`src/rtl/round_sequencer.sv`:
```
// Round controller for the Precision Button Press game: shows an LFSR target,
// times the response window, grades the player's guess and keeps score.
module round_sequencer #(
    parameter int          ROUND_TICKS = 100_000_000,
    parameter int          SHOW_TICKS  = 50_000_000,
    parameter int          ROUNDS      = 8,
    parameter logic [7:0]  SEED        = 8'hA5,
    localparam int         TW          = $clog2(ROUND_TICKS)
) (
    input  logic          CLK,
    input  logic          RST,
    input  logic          START,
    input  logic          BTN,
    input  logic [7:0]    SW,
    output logic [7:0]    LEDS,
    output logic [3:0]    SCORE,
    output logic [3:0]    ROUND,
    output logic [TW-1:0] TIME_LEFT,
    output logic          HIT,
    output logic          MISS,
    output logic          GAME_OVER,
    output logic [2:0]    STATE
);

    localparam int CW = (SHOW_TICKS > 1) ? $clog2(SHOW_TICKS) : 1;

    typedef enum logic [2:0] {
        S_IDLE  = 3'd0,
        S_LOAD  = 3'd1,
        S_WAIT  = 3'd2,
        S_CHECK = 3'd3,
        S_SHOW  = 3'd4,
        S_DONE  = 3'd5
    } state_t;

    state_t        state, state_n;
    logic [7:0]    leds_n, lfsr, guess, guess_n;
    logic [3:0]    score_n, round_n;
    logic [TW-1:0] time_n;
    logic          hit_n, miss_n, over_n;
    logic          st_q, bt_q, start_press, btn_press;
    logic [CW-1:0] cnt, cnt_n;

    assign start_press = START & ~st_q;
    assign btn_press   = BTN & ~bt_q;
    assign STATE       = state;

    always_ff @(posedge CLK or posedge RST) begin
        if (RST) begin
            state     <= S_IDLE;
            LEDS      <= '0;
            SCORE     <= '0;
            ROUND     <= '0;
            TIME_LEFT <= '0;
            HIT       <= 1'b0;
            MISS      <= 1'b0;
            GAME_OVER <= 1'b0;
            lfsr      <= SEED;
            st_q      <= 1'b0;
            bt_q      <= 1'b0;
            guess     <= '0;
            cnt       <= '0;
        end else begin
            state     <= state_n;
            LEDS      <= leds_n;
            SCORE     <= score_n;
            ROUND     <= round_n;
            TIME_LEFT <= time_n;
            HIT       <= hit_n;
            MISS      <= miss_n;
            GAME_OVER <= over_n;
            lfsr      <= {lfsr[6:0], lfsr[7] ^ lfsr[5] ^ lfsr[4] ^ lfsr[3]};
            st_q      <= START;
            bt_q      <= BTN;
            guess     <= guess_n;
            cnt       <= cnt_n;
        end
    end

    always_comb begin
        state_n = state;
        leds_n  = LEDS;
        score_n = SCORE;
        round_n = ROUND;
        time_n  = TIME_LEFT;
        hit_n   = 1'b0;
        miss_n  = 1'b0;
        over_n  = GAME_OVER;
        guess_n = guess;
        cnt_n   = cnt;
        unique case (state)
            S_IDLE: begin
                leds_n = '0;
                if (start_press) begin
                    state_n = S_LOAD;
                    score_n = '0;
                    round_n = '0;
                    over_n  = 1'b0;
                end
            end
            S_LOAD: begin
                leds_n  = lfsr;
                time_n  = TW'(ROUND_TICKS - 1);
                state_n = S_WAIT;
            end
            S_WAIT: begin
                // a press on the final window cycle still counts as a press
                if (btn_press) begin
                    guess_n = SW;
                    state_n = S_CHECK;
                end else if (TIME_LEFT == '0) begin
                    miss_n  = 1'b1;
                    cnt_n   = '0;
                    state_n = S_SHOW;
                end else begin
                    time_n = TIME_LEFT - 1'b1;
                end
            end
            S_CHECK: begin
                if (guess == LEDS) begin
                    hit_n   = 1'b1;
                    score_n = (SCORE == 4'd15) ? SCORE : SCORE + 4'd1;
                end else begin
                    miss_n = 1'b1;
                end
                cnt_n   = '0;
                state_n = S_SHOW;
            end
            S_SHOW: begin
                if (cnt == CW'(SHOW_TICKS - 1)) begin
                    round_n = ROUND + 4'd1;
                    if ({1'b0, ROUND} + 5'd1 == 5'(ROUNDS)) begin
                        state_n = S_DONE;
                        over_n  = 1'b1;
                        leds_n  = {4'b0, SCORE};
                    end else begin
                        state_n = S_LOAD;
                    end
                end else begin
                    cnt_n = cnt + 1'b1;
                end
            end
            S_DONE: begin
                leds_n = {4'b0, SCORE};
                if (start_press) begin
                    state_n = S_LOAD;
                    score_n = '0;
                    round_n = '0;
                    over_n  = 1'b0;
                end
            end
            default: state_n = S_IDLE;
        endcase
    end

endmodule

```
`config.mk`:
```
export PLATFORM = ihp-sg13g2
export DESIGN_NAME = round_sequencer
export DESIGN_NICKNAME = d
export VERILOG_FILES = /design/src/rtl/round_sequencer.sv
export SDC_FILE = /design/constraint.sdc
export NUM_CORES = 1
export LEC_CHECK = 0
export BUFFER_PORTS_ARGS = -buffer_cell sg13g2_buf_2
export CELL_PAD_IN_SITES_DETAIL_PLACEMENT = 1
export CELL_PAD_IN_SITES_GLOBAL_PLACEMENT = 2
export CORE_MARGIN = 25
export CORE_UTILIZATION = 25
export DETAILED_ROUTE_END_ITERATION = 8
export GPL_ROUTABILITY_DRIVEN = 0
export GPL_TIMING_DRIVEN = 0
export PLACE_DENSITY_LB_ADDON = 0.1
export SLEW_MARGIN = 5
export SYNTH_ARGS = -nofsm -noshare
export SYNTH_HDL_FRONTEND = slang
export SYNTH_SLANG_ARGS = --single-unit
export TNS_END_PERCENT = 5
```
`constraint.sdc`:
```
create_clock -name CLK -period 3 [get_ports CLK]
set_input_delay 0.6 -clock CLK [delete_from_list [all_inputs] [get_ports CLK]]
set_output_delay 0.6 -clock CLK [all_outputs]
set_load 0.03 [all_outputs]
```
Word level (Yosys, flattened, before mapping)
Cells that the tools add are included.
- register bits: 93
- bits in latches: 0
- bits in writable memories: 0
- memory bits (read-only): 0
- input bits: 12
- output and inout port bits: 49
- word-level logic and storage cells: 92
- memories kept: 0
- add/sub/neg operators: 5
- multipliers: 0
- div/mod/pow operators: 0
- order comparisons: 0
- eq/ne operators: 19
- shifts and indexed selects: 0
- multiplexer cells: 32
- bitwise gates (word level): 7
- reduce and logical (&&, ||, !) cells: 16
- operator list (kind ; number):
    two-way mux 26 bit ; 3
    case mux 26 bit (3 select lines) ; 1
    two-way mux 27 bit ; 2
    case mux 27 bit (2 select lines) ; 1
    case mux 8 bit (4 select lines) ; 1
    logical NOT 27 bit ; 1
    subtractor 27 x 1 -> 27 bit, second input constant ; 1
    adder 26 x 1 -> 26 bit, second input constant ; 1
    equality test 26 bit, second input constant ; 1
    two-way mux 4 bit ; 4
    two-way mux 8 bit ; 2
    inequality test 2 bit, second input constant ; 8
    case mux 4 bit (2 select lines) ; 2
    two-way mux 3 bit ; 5
    case mux 3 bit (5 select lines) ; 1
    AND reduction 3 bit ; 4
    AND reduction 4 bit ; 3
    adder 4 x 1 -> 4 bit, second input constant ; 2
    equality test 8 bit ; 1
    two-way mux 1 bit ; 8
    equality test 3 x 2 -> 1 bit, second input constant ; 2
    equality test 3 bit, second input constant ; 2
    nonzero test 2 bit ; 3
    adder 4 x 1 -> 5 bit, second input constant ; 1
    other kinds (14) ; 19

Longest topological paths before layout
Gate-level depths: netlist of run 1.
- depth after elaboration: 5
- depth in mapped cells: 10
- gate-level depth less buffers: 6

Worst setup path before layout of run 1
No wires, ideal clock.
- kind: input -> register
- start point: in START
- end point: reg SCORE[2]
- setup time: 0.122 ns
- arrival time: 1.443 ns
- setup slack: 1.435 ns
- cell stages on the path: 6
- cells stage by stage: nand2b_1 -> nor4_2 -> nand2b_1 -> o21ai_1 -> nor3_1 -> mux2_1
- longest elaborated chain between the ends: 3
- RTL lines (element ; line ; source):
    start: declaration ; 12 ; input logic START,
    AND 1 bit ; 44 ; assign start_press = START & ~st_q;
    inequality test 2 x 1 -> 1 bit (no line) ; n/a ;
    AND reduction 4 bit (no line) ; n/a ;
    end signal: assignment ; 66 ; SCORE <= score_n;
    end: declaration ; 16 ; output logic [3:0] SCORE,
Every way passes these cells.
A chain may end at the register's enable or synchronous reset.

Worst setup path after layout of run 1
- start point: reg cnt[20]
- end point: reg cnt[25]
- longest elaborated chain between the ends: 3
- RTL lines (element ; line ; source):
    start: declaration ; 42 ; logic [CW-1:0] cnt, cnt_n;
    start signal: assignment ; 76 ; cnt <= cnt_n;
    adder 26 x 1 -> 26 bit / equality test 26 bit (equally long branches) ; 140, 130 ;
    two-way mux 26 bit / inequality test 2 bit (equally long branches) ; n/a ;
    case mux 26 bit (3 select lines) / AND reduction 4 bit (equally long branches) ; n/a ;
Parallel ways exist; a longest one is shown, timed or not. The select of a mux whose other input is x is not followed.

==> results of run 1 <==
## per-layer routing
metal   vias to the layer above  share of wire  GRT usage
Metal4                        0         0.0095          0
Metal2                     1988           0.51      0.124
Metal3                       20           0.49     0.0944
Metal1                     2140              -          -
Metal5                        -              0          0
## Yosys cell counts, types with 5 or more instances
master	instances	area, um2
sg13g2_inv_1	22	120
sg13g2_dfrbpq_1	93	4560
sg13g2_and3_1	5	63.5
sg13g2_nand2b_1	23	209
sg13g2_nand4_1	13	142
sg13g2_nor3_1	17	154
sg13g2_nor2b_1	6	54.4
sg13g2_a21oi_1	35	318
sg13g2_buf_2	12	109
sg13g2_buf_1	12	87.1
sg13g2_nor2_1	39	283
sg13g2_nand3_1	21	191
sg13g2_a21o_1	16	203
sg13g2_nor4_1	6	65.3
sg13g2_and2_1	12	109
sg13g2_buf_4	7	102
sg13g2_mux2_1	11	200
sg13g2_nand2_1	21	152
sg13g2_a22oi_1	7	75.9
sg13g2_xnor2_1	11	160
sg13g2_or2_1	7	63.5
sg13g2_a221oi_1	6	87.1
sg13g2_o21ai_1	85	771
## flip-flops by register name (all words and copies together), names as in the netlist
name,flops
TIME_LEFT,27
cnt,26
LEDS,8
guess,8
lfsr,8
ROUND,4
SCORE,4
STATE,3
GAME_OVER,1
HIT,1
MISS,1
bt_q,1
st_q,1
## metrics by stage
stage / hold slack [ns] / power (mW)
2_1_floorplan: 0.212 / 2.82
3_3_place_gp: 0.226 / 3.19
3_5_place_dp: 0.229 / 3.24
4_1_cts: 0.235 / 4.47
5_1_grt: 0.237 / 4.64
6_report: 0.236 / 4.40
## path summary, 6_finish.rpt
path	start	to	slack, ns	cells past startpoint
max	cnt[20]	cnt[25]	0.91	10
min	lfsr[2]	lfsr[3]	0.24	1
max reg2reg	cnt[20]	cnt[25]	0.91	10
min reg2reg	lfsr[2]	lfsr[3]	0.24	1
max in group asynchronous	RST	cnt[14]	1.71	5
min in group asynchronous	RST	cnt[16]	0.68	3
## power groups by stage
| stage | Clock (mW) | Sequential, mW | Combinational [mW] |
|---|---|---|---|
| 2_1_floorplan | 0 | 2.21 | 0.605 |
| 3_3_place_gp | 0 | 2.14 | 1.04 |
| 3_5_place_dp | 0 | 2.14 | 1.10 |
| 4_1_cts | 1.24 | 2.12 | 1.11 |
| 5_1_grt | 1.29 | 2.14 | 1.20 |
| 6_report | 1.21 | 2.12 | 1.08 |
## final cells by class
cell class	instances	share of cell area
inverters	22	0.0116
clock buffers	17	0.0723
clock inverters	3	0.00158
plain buffers	35	0.0378
multi-input cells	371	0.361
flip-flops and latches	93	0.440
repair buffers	93	0.0757
## logic make-up (layout without fill, tap and decap cells)
family	after synthesis	in the layout
buf+inv	57	170
compound gates	151	151
mux	11	11
xor+xnor	14	14
simple gates	195	195
flops	93	93
==> flow_summary.html, run 1 <==
<table>
<tr><th>Metric</th><th>Value</th></tr>
<tr><th colspan="2">Clock network</th></tr>
<tr><td>Later-pin clock latency in the skew report</td><td>0.31 ns</td></tr>
<tr><td>Postcts setup bufs</td><td>0</td></tr>
<tr><td>Resized cells post-CTS</td><td>0</td></tr>
<tr><td>TritonCTS buffer count</td><td>17</td></tr>
<tr><td>Clock slew at the register clock pins of the worst setup and hold paths</td><td>about 0.030 ns</td></tr>
<tr><td>Hold buffer count at cts</td><td>0</td></tr>
<tr><td>Bufs on Longest Clock Path</td><td>2</td></tr>
<tr><td>Sink Count</td><td>93</td></tr>
<tr><td>Cell chosen for the clock root</td><td>sg13g2_buf_8</td></tr>
<tr><td>TritonCTS clock tree</td><td>built</td></tr>
<tr><td>Number of H-tree branching levels</td><td>4</td></tr>
<tr><th colspan="2">STA</th></tr>
<tr><td>Peak clock frequency supported by timing</td><td>roughly 0.48 GHz</td></tr>
<tr><td>Final worst-path cycle share</td><td>0.698</td></tr>
<tr><td>Setup violations, final</td><td>0</td></tr>
<tr><td>Unrepaired setup endpoints after global routing</td><td>no</td></tr>
<tr><td>Worst slew margin relative to its limit</td><td>0.868</td></tr>
<tr><td>Pins over their fanout limit</td><td>1</td></tr>
<tr><td>Setup TNS</td><td>0 ns</td></tr>
<tr><td>Count of final hold-check violations</td><td>0</td></tr>
<tr><td>Max Transition Viols Final</td><td>0</td></tr>
<tr><td>Min cycle time layout</td><td>2.09 ns</td></tr>
<tr><td>Worst-Margin Slew</td><td>0.330 ns</td></tr>
<tr><td>Final setup slack of the worst path</td><td>0.905 ns</td></tr>
<tr><td>Setup skew after layout</td><td>~0.019 ns</td></tr>
<tr><th colspan="2">Placed design</th></tr>
<tr><td>Area post-placement</td><td>9590 um2</td></tr>
<tr><td>Place WS</td><td>0.888 ns</td></tr>
<tr><td>Cell count after placement</td><td>slightly above 600</td></tr>
<tr><td>Number of port buffers</td><td>60</td></tr>
<tr><td>Post-DP HPWL</td><td>17100 um</td></tr>
<tr><th colspan="2">Detailed routing</th></tr>
<tr><td>Via Count</td><td>4148</td></tr>
<tr><td>Metal4 layer wire length in the routed design</td><td>213 um</td></tr>
<tr><td>Number of antenna-violating nets in the routed design</td><td>0</td></tr>
<tr><td>Number of DRC markers after the initial detailed-route iteration</td><td>155</td></tr>
<tr><td>Number of iterations in the first detailed-routing pass</td><td>4</td></tr>
<tr><td>DRC violations left</td><td>0</td></tr>
<tr><td>Wire length on Metal2</td><td>around 11000 um</td></tr>
<tr><td>Vias per cell</td><td>6.54</td></tr>
<tr><td>Routed wl Metal3</td><td>about 11000 um</td></tr>
<tr><td>DR WL/cell</td><td>between 30 and 40 um</td></tr>
<tr><td>Routed Wire Length</td><td>22500 um</td></tr>
<tr><th colspan="2">Outcome</th></tr>
<tr><td>Outcome</td><td>finished, violations left</td></tr>
<tr><td>Violated checks</td><td>fanout limit</td></tr>
<tr><th colspan="2">Layout</th></tr>
<tr><td>Most common library cell in the layout ignoring fill and taps</td><td>sg13g2_dfrbpq_1</td></tr>
<tr><td>Fraction of final layout cells sized beyond drive strength 1</td><td>0.185</td></tr>
<tr><td>Most frequent cells in the layout</td><td>sg13g2_dfrbpq_1, sg13g2_o21ai_1, sg13g2_buf_2</td></tr>
<tr><td>Post-layout nets</td><td>645</td></tr>
<tr><td>Core Util, Final</td><td>0.299</td></tr>
<tr><td>Area occupied by multi-input gates</td><td>3740 um2</td></tr>
<tr><td>Growth of design area from synthesis to finish</td><td>17.6%</td></tr>
<tr><td>Final std cells w/o fill</td><td>634</td></tr>
<tr><td>Post-route cell area</td><td>10400 um2</td></tr>
<tr><td>Count of fill cells added during filler insertion</td><td>2488</td></tr>
<tr><td>Antenna cell count</td><td>0</td></tr>
<tr><td>Register area</td><td>4560 um2</td></tr>
<tr><th colspan="2">Yosys</th></tr>
<tr><td>Compound-Gate Fraction of Synth Area</td><td>0.168</td></tr>
<tr><td>Mean post-synth cell area</td><td>between 15 and 20 um2</td></tr>
<tr><td>Yosys synthesis warning count</td><td>1</td></tr>
<tr><td>Proportion of synthesized area in mux cells</td><td>0.0227</td></tr>
<tr><td>Share of synthesized cell area in and, or, nand and nor gates</td><td>0.211</td></tr>
<tr><td>Netlist area before placement</td><td>8810 um2</td></tr>
<tr><td>Top FF cell, synth</td><td>sg13g2_dfrbpq_1</td></tr>
<tr><td>Unique masters post-synth</td><td>36</td></tr>
<tr><td>Register area share after synthesis</td><td>0.517</td></tr>
<tr><td>Syn Nets</td><td>533</td></tr>
<tr><td>XOR/XNOR Fraction of Synth Area</td><td>0.0231</td></tr>
<tr><td>Dominant combinational cell family by area after synthesis</td><td>simple AND/OR/NAND/NOR gates</td></tr>
<tr><td>Mapped Cells</td><td>~520</td></tr>
<tr><td>Post-synthesis sequential element count</td><td>93</td></tr>
<tr><th colspan="2">Die</th></tr>
<tr><td>Site Rows</td><td>49</td></tr>
<tr><td>DIE WIDTH</td><td>roughly 240 um</td></tr>
<tr><td># Taps</td><td>0</td></tr>
<tr><td>Core area</td><td>between 30000 and 40000 um2</td></tr>
<tr><td>Top-Level Pins</td><td>a little over 60</td></tr>
<tr><td>Starting density of the core</td><td>0.254</td></tr>
<tr><td>Die H</td><td>238 um</td></tr>
<tr><td>Full die area</td><td>approximately 57000 um2</td></tr>
<tr><th colspan="2">Setup path</th></tr>
<tr><td>CP peak stage delay</td><td>0.32 ns</td></tr>
<tr><td>Most repeated library cell on the critical path</td><td>sg13g2_buf_1</td></tr>
<tr><td>Crit path buf inv count</td><td>4</td></tr>
<tr><td>Biggest fanout along the worst timing path</td><td>8</td></tr>
<tr><td>Slowest CP cell</td><td>sg13g2_nand4_1</td></tr>
<tr><td>List of cells traversed by the critical path</td><td>nand4_1 -&gt; nor4_2 -&gt; a21oi_2 -&gt; buf_1 -&gt; a221oi_1 -&gt; buf_4 -&gt; buf_8 -&gt; buf_1 -&gt; a21oi_1 -&gt; o21ai_1</td></tr>
<tr><td>Data arrival time of the worst path</td><td>2.26 ns</td></tr>
<tr><td>Kind of start point of the critical path</td><td>register</td></tr>
<tr><td>Family of cells with the greatest summed delay on the critical path</td><td>buffers and inverters</td></tr>
<tr><td>Required time at the endpoint of the critical path</td><td>3.17 ns</td></tr>
<tr><td>Category of the critical setup timing path</td><td>reg2reg</td></tr>
<tr><td>Nature of the critical path endpoint</td><td>register</td></tr>
<tr><th colspan="2">Job</th></tr>
<tr><td>Max cap viols</td><td>0</td></tr>
<tr><th colspan="2">Power</th></tr>
<tr><td>Max VDD drop</td><td>3.36 mV</td></tr>
<tr><td>Cell Pwr Density</td><td>425 nW/um2</td></tr>
<tr><td>Share of total power in the clock network</td><td>0.274</td></tr>
<tr><td>Net Sw Power</td><td>1.21 mW</td></tr>
<tr><td>Register share of total power</td><td>0.481</td></tr>
<tr><td>Logic pwr share</td><td>0.245</td></tr>
<tr><td>Total internal power</td><td>approximately 3.2 mW</td></tr>
<tr><td>Net Sw Frac</td><td>0.275</td></tr>
<tr><td>Leakage</td><td>approximately 1500 nW</td></tr>
<tr><th colspan="2">Global routing</th></tr>
<tr><td>First-pass GRT wire length</td><td>34600 um</td></tr>
<tr><td>Total GRT Usage</td><td>0.0538</td></tr>
<tr><td>Number of antenna violations at the first check in global routing</td><td>0</td></tr>
<tr><td>Number of global-route vias before repair</td><td>4626</td></tr>
<tr><td>Maximum number of pins on one net before global-route repair</td><td>17</td></tr>
<tr><td>Remaining Overflow, GRT</td><td>0</td></tr>
<tr><th colspan="2">Min path</th></tr>
<tr><td>Hold/Removal Path Class</td><td>reg2reg</td></tr>
</table>
Power figures use the tool's default switching activity.
==> run 2, diff against run 1 <==
- clock period: 3 -> 2.1 ns (I/O delays scaled with it)
==> flow_summary.html, run 2 (synthesis gave the netlist of run 1 again) <==
<table>
<tr><th>Metric</th><th>Value</th></tr>
<tr><th colspan="2">Power</th></tr>
<tr><td>Max VDD drop</td><td>11.5 mV (+240%)</td></tr>
<tr><td>Logic pwr share</td><td>0.246 (about the same)</td></tr>
<tr><td>Register share of total power</td><td>0.481 (about the same)</td></tr>
<tr><td>Total internal power</td><td>4.57 mW (+43%)</td></tr>
<tr><td>Cell Pwr Density</td><td>603 nW/um2 (+42%)</td></tr>
<tr><td>Net Sw Frac</td><td>0.273 (-0.00233)</td></tr>
<tr><td>Net Sw Power</td><td>1.72 mW (+41%)</td></tr>
<tr><td>Design Power</td><td>6.28 mW (+43%)</td></tr>
<tr><td>Leakage</td><td>1520 nW (-0.18%)</td></tr>
<tr><td>Share of total power in the clock network</td><td>0.273 (about the same)</td></tr>
<tr><th colspan="2">STA</th></tr>
<tr><td>Unrepaired setup endpoints after global routing</td><td>no</td></tr>
<tr><td>Setup skew after layout</td><td>0.00770 ns (-0.0111 ns)</td></tr>
<tr><td>Setup violations, final</td><td>0 (unchanged)</td></tr>
<tr><td>Pins over their fanout limit</td><td>1 (unchanged)</td></tr>
<tr><td>Min cycle time layout</td><td>1.89 ns (-0.205 ns)</td></tr>
<tr><td>Peak clock frequency supported by timing</td><td>0.529 GHz (+11%)</td></tr>
<tr><td>Worst-Margin Slew</td><td>0.320 ns (-0.0105 ns)</td></tr>
<tr><td>Max Transition Viols Final</td><td>0 (unchanged)</td></tr>
<tr><td>Worst slew margin relative to its limit</td><td>0.873 (+0.00417)</td></tr>
<tr><td>Setup TNS</td><td>0 ns (unchanged)</td></tr>
<tr><td>Final worst-path cycle share</td><td>0.900 (+0.202)</td></tr>
<tr><td>Count of final hold-check violations</td><td>0 (unchanged)</td></tr>
<tr><th colspan="2">Layout</th></tr>
<tr><td>Biggest regs</td><td>TIME_LEFT x27, cnt x26</td></tr>
<tr><td>Fraction of final layout cells sized beyond drive strength 1</td><td>0.193 (+0.00825)</td></tr>
<tr><td>Area occupied by multi-input gates</td><td>3740 um2 (unchanged)</td></tr>
<tr><td>Largest register by flop count</td><td>TIME_LEFT</td></tr>
<tr><td>Antenna cell count</td><td>0 (unchanged)</td></tr>
<tr><td>Post-layout nets</td><td>649 (+0.62%)</td></tr>
<tr><td>Post-route cell area</td><td>10400 um2 (+0.54%)</td></tr>
<tr><td>Register area</td><td>4560 um2 (unchanged)</td></tr>
<tr><td>Most common library cell in the layout ignoring fill and taps</td><td>sg13g2_dfrbpq_1</td></tr>
<tr><td>Count of fill cells added during filler insertion</td><td>2501 (+0.52%)</td></tr>
<tr><td>Flip-flop count of the largest register, all copies and words added</td><td>27 (unchanged)</td></tr>
<tr><td>Most frequent cells in the layout</td><td>sg13g2_dfrbpq_1, sg13g2_o21ai_1, sg13g2_buf_2</td></tr>
<tr><td>Growth of design area from synthesis to finish</td><td>18.2%</td></tr>
<tr><th colspan="2">Job</th></tr>
<tr><td>Max cap viols</td><td>0 (unchanged)</td></tr>
<tr><th colspan="2">Global routing</th></tr>
<tr><td>Number of global-route vias before repair</td><td>4566 (-1.3%)</td></tr>
<tr><td>Total GRT Usage</td><td>0.0524 (-0.00142)</td></tr>
<tr><td>Number of antenna violations at the first check in global routing</td><td>0 (unchanged)</td></tr>
<tr><td>First-pass GRT wire length</td><td>33700 um (-2.5%)</td></tr>
<tr><td>Maximum number of pins on one net before global-route repair</td><td>17 (unchanged)</td></tr>
<tr><td>Metal4 usage in global routing</td><td>0 (unchanged)</td></tr>
<tr><td>Remaining Overflow, GRT</td><td>0 (unchanged)</td></tr>
<tr><td>Most Crowded Layer GR</td><td>Metal2</td></tr>
<tr><td>Global Route Metal2 Usage</td><td>0.121 (-0.00256)</td></tr>
<tr><td>Metal3 capacity usage during global routing</td><td>0.0913 (-0.00304)</td></tr>
<tr><th colspan="2">Detailed routing</th></tr>
<tr><td>Routed Wire Length</td><td>22100 um (-1.6%)</td></tr>
<tr><td>Metal4 layer wire length in the routed design</td><td>116 um (-46%)</td></tr>
<tr><td>Wire length on Metal2</td><td>11400 um (+0.85%)</td></tr>
<tr><td>Routed wl Metal3</td><td>10500 um (-3.2%)</td></tr>
<tr><td>Vias per cell</td><td>6.51 (-0.48%)</td></tr>
<tr><td>Number of iterations in the first detailed-routing pass</td><td>4 (unchanged)</td></tr>
<tr><td>DRC violations left</td><td>0 (unchanged)</td></tr>
<tr><td>Via Count</td><td>4154 (+0.14%)</td></tr>
<tr><td>DR WL/cell</td><td>34.7 um (-2.2%)</td></tr>
<tr><td>Number of DRC markers after the initial detailed-route iteration</td><td>148 (-4.5%)</td></tr>
<tr><td>Number of antenna-violating nets in the routed design</td><td>0 (unchanged)</td></tr>
<tr><th colspan="2">Clock network</th></tr>
<tr><td>TritonCTS clock tree</td><td>built</td></tr>
<tr><td>Bufs on Longest Clock Path</td><td>2 (unchanged)</td></tr>
<tr><td>Hold buffer count at cts</td><td>0 (unchanged)</td></tr>
<tr><td>Sink Count</td><td>93 (unchanged)</td></tr>
<tr><td>Cell chosen for the clock root</td><td>sg13g2_buf_8</td></tr>
<tr><td>TritonCTS buffer count</td><td>17 (unchanged)</td></tr>
<tr><td>Later-pin clock latency in the skew report</td><td>0.30 ns (about the same)</td></tr>
<tr><td>Clock slew at the register clock pins of the worst setup and hold paths</td><td>0.03 ns (about the same)</td></tr>
<tr><td>Number of H-tree branching levels</td><td>4 (unchanged)</td></tr>
<tr><th colspan="2">Die</th></tr>
<tr><td>Starting density of the core</td><td>0.254 (unchanged)</td></tr>
<tr><td>Die H</td><td>238 um (unchanged)</td></tr>
<tr><td>DIE WIDTH</td><td>238 um (unchanged)</td></tr>
<tr><td>Core area</td><td>34700 um2 (unchanged)</td></tr>
<tr><td># Taps</td><td>0 (unchanged)</td></tr>
<tr><td>Full die area</td><td>56500 um2 (unchanged)</td></tr>
<tr><td>Top-Level Pins</td><td>61 (unchanged)</td></tr>
<tr><td>Site Rows</td><td>49 (unchanged)</td></tr>
<tr><th colspan="2">Placed design</th></tr>
<tr><td>Post-DP HPWL</td><td>17000 um (-0.88%)</td></tr>
<tr><td>Area post-placement</td><td>9590 um2 (about the same)</td></tr>
<tr><td>Number of port buffers</td><td>60 (unchanged)</td></tr>
<tr><th colspan="2">Setup path</th></tr>
<tr><td>Endpoint of the worst register-to-register path</td><td>TIME_LEFT[9]</td></tr>
<tr><td>Logic depth of the worst register-to-register path</td><td>11 (+1)</td></tr>
<tr><td>R2R Setup Slk</td><td>0.21 ns (-0.70 ns)</td></tr>
<tr><td>Nature of the critical path endpoint</td><td>register</td></tr>
<tr><td>Kind of start point of the critical path</td><td>register</td></tr>
<tr><td>Biggest fanout along the worst timing path</td><td>8 (unchanged)</td></tr>
<tr><td>Data arrival time of the worst path</td><td>2.06 ns (-0.20 ns)</td></tr>
<tr><td>Category of the critical setup timing path</td><td>reg2reg</td></tr>
<tr><td>R2r startpoint</td><td>TIME_LEFT[0]</td></tr>
<tr><td>Required time at the endpoint of the critical path</td><td>2.27 ns (-0.90 ns)</td></tr>
<tr><td>Start point of the critical path</td><td>TIME_LEFT[0]</td></tr>
<tr><th colspan="2">Min path</th></tr>
<tr><td>Hold Path Sink</td><td>bt_q</td></tr>
<tr><td>Hold/Removal Path Class</td><td>in2reg</td></tr>
<tr><td>Hold_sp</td><td>BTN</td></tr>
<tr><td>Hold Path Cell Cnt</td><td>1 (unchanged)</td></tr>
<tr><th colspan="2">Outcome</th></tr>
<tr><td>Violated checks</td><td>fanout limit</td></tr>
<tr><td>Outcome</td><td>finished, violations left</td></tr>
</table>
## run 2: cell types whose count changed in the layout (fill, tap and decap cells not counted)
cell	before	now
sg13g2_buf_4	7	10
sg13g2_buf_2	72	74
sg13g2_buf_1	45	44
sg13g2_inv_1	25	24
sg13g2_inv_2	0	1
## run 2: worst max-delay path by stage
| stage | endpoint | slack (ns) | cells past startpoint |
|---|---|---|---|
| 6_report | TIME_LEFT[9] | 0.21 | 11 |
| 3_3_place_gp | guess[1] | 0.1 | 2 |
| 3_5_place_dp | cnt[25] | -0.06 | 10 |
| 4_1_cts | cnt[13] | 0.03 | 12 |
| 2_1_floorplan | TIME_LEFT[9] | 0.61 | 10 |
| 5_1_grt | cnt[13] | 0.03 | 13 |
## run 2: final cells by class
type | instances | share of cell area
repair buffers | 97 | 0.0805
flip-flops and latches | 93 | 0.437
multi-input cells | 371 | 0.359
plain buffers | 35 | 0.0376
clock buffers | 17 | 0.0720
inverters | 22 | 0.0117
clock inverters | 3 | 0.00157
## run 2: per-layer routing
layer   up-vias  part of all wire
Metal3       18              0.48
Metal1     2145                 -
Metal5        -                 0
Metal2     1991              0.52
Metal4        0            0.0052
## run 2: timing repair
action	in CTS	in global routing
setup buffers	2	3
pin swaps	1	2
endpoints found under the setup margin	13	18
gates cloned	0	0
gates resized for setup	1	3
## run 2: per-stage QoR
stage,instances,hold slack (ns),setup WS [ns],utilization
after global routing,638,0.184,0.0266,0.300
final,638,0.218,0.210,0.300
after CTS,635,0.192,0.0275,0.299
after detailed placement,613,0.234,-0.0597,0.277
after floorplan,521,0.212,0.612,-
after global placement,581,0.225,0.0955,0.270
## run 2: worst max-delay path, cell delays in order, from the launching register on
cell             delay, ns
sg13g2_dfrbpq_1       0.19
sg13g2_buf_8          0.09
sg13g2_nor3_2         0.19
sg13g2_nand3_1        0.12
sg13g2_buf_4          0.12
sg13g2_or4_1          0.21
sg13g2_buf_4          0.11
sg13g2_a21oi_2        0.21
sg13g2_buf_8          0.14
sg13g2_buf_1          0.21
sg13g2_o21ai_1        0.11
sg13g2_o21ai_1        0.05
## run 2: power groups by stage
stage | Combinational (mW) | Sequential, mW | Clock, mW
after floorplan | 0.864 | 3.15 | 0
after global placement | 1.49 | 3.05 | 0
after detailed placement | 1.57 | 3.05 | 0
after CTS | 1.58 | 3.03 | 1.76
after global routing | 1.72 | 3.07 | 1.84
final | 1.54 | 3.03 | 1.71
==> run 3, diff against run 2 <==
- CORE_UTILIZATION: 25 -> 39
- RECOVER_POWER: not set -> 50
==> flow_summary.html, run 3 (synthesis gave the netlist of run 1 again) <==
<table>
<tr><th>Metric</th><th>Value</th></tr>
<tr><th colspan="2">Outcome</th></tr>
<tr><td>Outcome</td><td>finished, violations left</td></tr>
<tr><td>Violated checks</td><td>fanout limit</td></tr>
<tr><th colspan="2">Clock network</th></tr>
<tr><td>Clock slew at the register clock pins of the worst setup and hold paths</td><td>0.03 ns (about the same)</td></tr>
<tr><td>TritonCTS clock tree</td><td>built</td></tr>
<tr><td>Number of H-tree branching levels</td><td>4 (unchanged)</td></tr>
<tr><td>Postcts setup bufs</td><td>0 (-2)</td></tr>
<tr><td>Cell chosen for the clock root</td><td>sg13g2_buf_8</td></tr>
<tr><td>Sink Count</td><td>93 (unchanged)</td></tr>
<tr><td>Bufs on Longest Clock Path</td><td>2 (unchanged)</td></tr>
<tr><td>Hold buffer count at cts</td><td>0 (unchanged)</td></tr>
<tr><td>Later-pin clock latency in the skew report</td><td>0.30 ns (about the same)</td></tr>
<tr><td>TritonCTS buffer count</td><td>17 (unchanged)</td></tr>
<tr><th colspan="2">Setup path</th></tr>
<tr><td>Kind of start point of the critical path</td><td>register</td></tr>
<tr><td>Category of the critical setup timing path</td><td>reg2reg</td></tr>
<tr><td>Data arrival time of the worst path</td><td>2.07 ns (about the same)</td></tr>
<tr><td>Required time at the endpoint of the critical path</td><td>2.26 ns (about the same)</td></tr>
<tr><td>Slowest CP cell</td><td>sg13g2_nand4_1</td></tr>
<tr><td>Family of cells with the greatest summed delay on the critical path</td><td>buffers and inverters</td></tr>
<tr><td>List of cells traversed by the critical path</td><td>nand4_1 -&gt; nor4_2 -&gt; a21oi_2 -&gt; buf_2 -&gt; a221oi_1 -&gt; buf_4 -&gt; buf_8 -&gt; buf_2 -&gt; o21ai_1 -&gt; o21ai_1</td></tr>
<tr><td>Crit path buf inv count</td><td>4 (-1)</td></tr>
<tr><td>CP peak stage delay</td><td>0.32 ns (+0.11 ns)</td></tr>
<tr><td>Biggest fanout along the worst timing path</td><td>8 (unchanged)</td></tr>
<tr><td>Nature of the critical path endpoint</td><td>register</td></tr>
<tr><th colspan="2">Layout</th></tr>
<tr><td>Final std cells w/o fill</td><td>633 (-0.78%)</td></tr>
<tr><td>Post-layout nets</td><td>644 (-0.77%)</td></tr>
<tr><td>Fraction of final layout cells sized beyond drive strength 1</td><td>0.164 (-0.0285)</td></tr>
<tr><td>Flip-flop count of the largest register, all copies and words added</td><td>27 (unchanged)</td></tr>
<tr><td>Most common library cell in the layout ignoring fill and taps</td><td>sg13g2_dfrbpq_1</td></tr>
<tr><td>Count of fill cells added during filler insertion</td><td>1503 (-40%)</td></tr>
<tr><td>Biggest regs</td><td>TIME_LEFT x27, cnt x26</td></tr>
<tr><td>Antenna cell count</td><td>0 (unchanged)</td></tr>
<tr><td>Most frequent cells in the layout</td><td>sg13g2_dfrbpq_1, sg13g2_o21ai_1, sg13g2_buf_2</td></tr>
<tr><td>Growth of design area from synthesis to finish</td><td>17.2%</td></tr>
<tr><td>Largest register by flop count</td><td>TIME_LEFT</td></tr>
<tr><th colspan="2">Placed design</th></tr>
<tr><td>Cell count after placement</td><td>613 (unchanged)</td></tr>
<tr><td>Post-DP HPWL</td><td>15300 um (-9.9%)</td></tr>
<tr><td>Number of port buffers</td><td>60 (unchanged)</td></tr>
<tr><td>Place WS</td><td>0.0448 ns (+0.105 ns)</td></tr>
<tr><th colspan="2">STA</th></tr>
<tr><td>Peak clock frequency supported by timing</td><td>0.523 GHz (-1.2%)</td></tr>
<tr><td>Final-layout worst hold slack</td><td>0.226 ns (+0.00848 ns)</td></tr>
<tr><td>Final worst-path cycle share</td><td>0.911 (+0.0112)</td></tr>
<tr><td>Setup skew after layout</td><td>0.0139 ns (+0.00624 ns)</td></tr>
<tr><td>Final setup slack of the worst path</td><td>0.186 ns (-0.0235 ns)</td></tr>
<tr><td>Max Transition Viols Final</td><td>0 (unchanged)</td></tr>
<tr><td>Worst slew margin relative to its limit</td><td>0.865 (-0.00757)</td></tr>
<tr><td>Worst-Margin Slew</td><td>0.339 ns (+0.0190 ns)</td></tr>
<tr><td>Pins over their fanout limit</td><td>1 (unchanged)</td></tr>
<tr><td>Setup TNS</td><td>0 ns (unchanged)</td></tr>
<tr><td>Min cycle time layout</td><td>1.91 ns (+0.0235 ns)</td></tr>
<tr><td>Count of final hold-check violations</td><td>0 (unchanged)</td></tr>
<tr><td>Setup violations, final</td><td>0 (unchanged)</td></tr>
<tr><td>Unrepaired setup endpoints after global routing</td><td>no</td></tr>
<tr><th colspan="2">Power</th></tr>
<tr><td>Design Power</td><td>6.23 mW (-0.87%)</td></tr>
<tr><td>Max VDD drop</td><td>4.64 mV (-60%)</td></tr>
<tr><td>Logic pwr share</td><td>0.243 (-0.003)</td></tr>
<tr><td>Leakage</td><td>740 nW (-51%)</td></tr>
<tr><td>Cell Pwr Density</td><td>603 nW/um2 (about the same)</td></tr>
<tr><td>Register share of total power</td><td>0.485 (+0.004)</td></tr>
<tr><td>Net Sw Power</td><td>1.68 mW (-2.2%)</td></tr>
<tr><td>Total internal power</td><td>4.55 mW (-0.38%)</td></tr>
<tr><td>Share of total power in the clock network</td><td>0.272 (about the same)</td></tr>
<tr><td>Net Sw Frac</td><td>0.270 (-0.00352)</td></tr>
<tr><th colspan="2">Detailed routing</th></tr>
<tr><td>DR WL/cell</td><td>31.9 um (-7.8%)</td></tr>
<tr><td>Number of antenna-violating nets in the routed design</td><td>0 (unchanged)</td></tr>
<tr><td>Number of iterations in the first detailed-routing pass</td><td>6 (+2)</td></tr>
<tr><td>Via Count</td><td>4158 (+0.096%)</td></tr>
<tr><td>Number of DRC markers after the initial detailed-route iteration</td><td>259 (+75%)</td></tr>
<tr><td>Vias per cell</td><td>6.57 (+0.89%)</td></tr>
<tr><td>DRC violations left</td><td>0 (unchanged)</td></tr>
<tr><td>Routed Wire Length</td><td>20200 um (-8.5%)</td></tr>
<tr><th colspan="2">Die</th></tr>
<tr><td># Taps</td><td>0 (unchanged)</td></tr>
<tr><td>Site Rows</td><td>39 (-20%)</td></tr>
<tr><td>Die H</td><td>200 um (-16%)</td></tr>
<tr><td>Full die area</td><td>40100 um2 (-29%)</td></tr>
<tr><td>Starting density of the core</td><td>0.399 (+0.145)</td></tr>
<tr><td>Core area</td><td>22100 um2 (-36%)</td></tr>
<tr><td>Top-Level Pins</td><td>61 (unchanged)</td></tr>
<tr><td>DIE WIDTH</td><td>200 um (-16%)</td></tr>
<tr><th colspan="2">Global routing</th></tr>
<tr><td>Number of global-route vias before repair</td><td>4528 (-0.83%)</td></tr>
<tr><td>First-pass GRT wire length</td><td>31100 um (-7.9%)</td></tr>
<tr><td>Remaining Overflow, GRT</td><td>0 (unchanged)</td></tr>
<tr><td>Maximum number of pins on one net before global-route repair</td><td>17 (unchanged)</td></tr>
<tr><td>Total GRT Usage</td><td>0.0690 (+0.0165)</td></tr>
<tr><td>Number of antenna violations at the first check in global routing</td><td>0 (unchanged)</td></tr>
<tr><th colspan="2">Job</th></tr>
<tr><td>Max cap viols</td><td>0 (unchanged)</td></tr>
<tr><th colspan="2">Min path</th></tr>
<tr><td>Hold/Removal Path Class</td><td>in2reg</td></tr>
</table>
==> run 3: cell count changes in the layout (fill, tap and decap cells not counted), sizes merged <==
cell / change
buf: -5
==> run 3: per-layer routing <==
layer | GRT usage | share of wire | routed length (um) | vias up
Metal5 | 0 | 0.00054 | 11 | -
Metal4 | 0 | 0.0071 | 143 | 4
Metal3 | 0.123 | 0.49 | 9860 | 37
Metal2 | 0.156 | 0.50 | 10200 | 1986
Metal1 | - | - | - | 2131
==> run 3: power by group through the flow <==
stage	logic (mW)	registers, mW	clock network (mW)
3_5_place_dp	1.53	3.04	0
5_1_grt	1.66	3.06	1.79
2_1_floorplan	0.864	3.15	0
3_3_place_gp	1.44	3.04	0
4_1_cts	1.54	3.03	1.73
6_report	1.51	3.02	1.69
==> run 3: path summary, 6_finish.rpt <==
check                        start       endpoint  slack [ns]  cells after the start
max                        cnt[20]        cnt[23]        0.19                     10
max reg2reg                cnt[20]        cnt[23]        0.19                     10
min reg2reg                lfsr[3]        lfsr[4]        0.24                      0
min                            BTN           bt_q        0.23                      1
max in group asynchronous      RST  TIME_LEFT[24]        1.05                      5
min in group asynchronous      RST         cnt[8]        0.60                      3
==> run 3: what timing repair did <==
action                                  4_1_cts  5_1_grt
hold endpoints to repair                      0        0
endpoints found under the setup margin        0       18
resized for setup                             0        4
==> run 3: metrics by stage <==
step                      cell area, um2   util
after floorplan                     8810      -
after global placement              9360  0.424
after detailed placement            9590  0.434
after CTS                          10400  0.469
after global routing               10300  0.468
final                              10300  0.468
==> run 3: layout make-up <==
class,instances,area (um2),share of cell area
sequential,93,4560,0.441
multi-input combinational,371,3740,0.362
timing repair buffer,92,753,0.0729
clock buffer,17,749,0.0726
buffer,35,392,0.0379
inverter,22,120,0.0116
clock inverter,3,16.3,0.00158
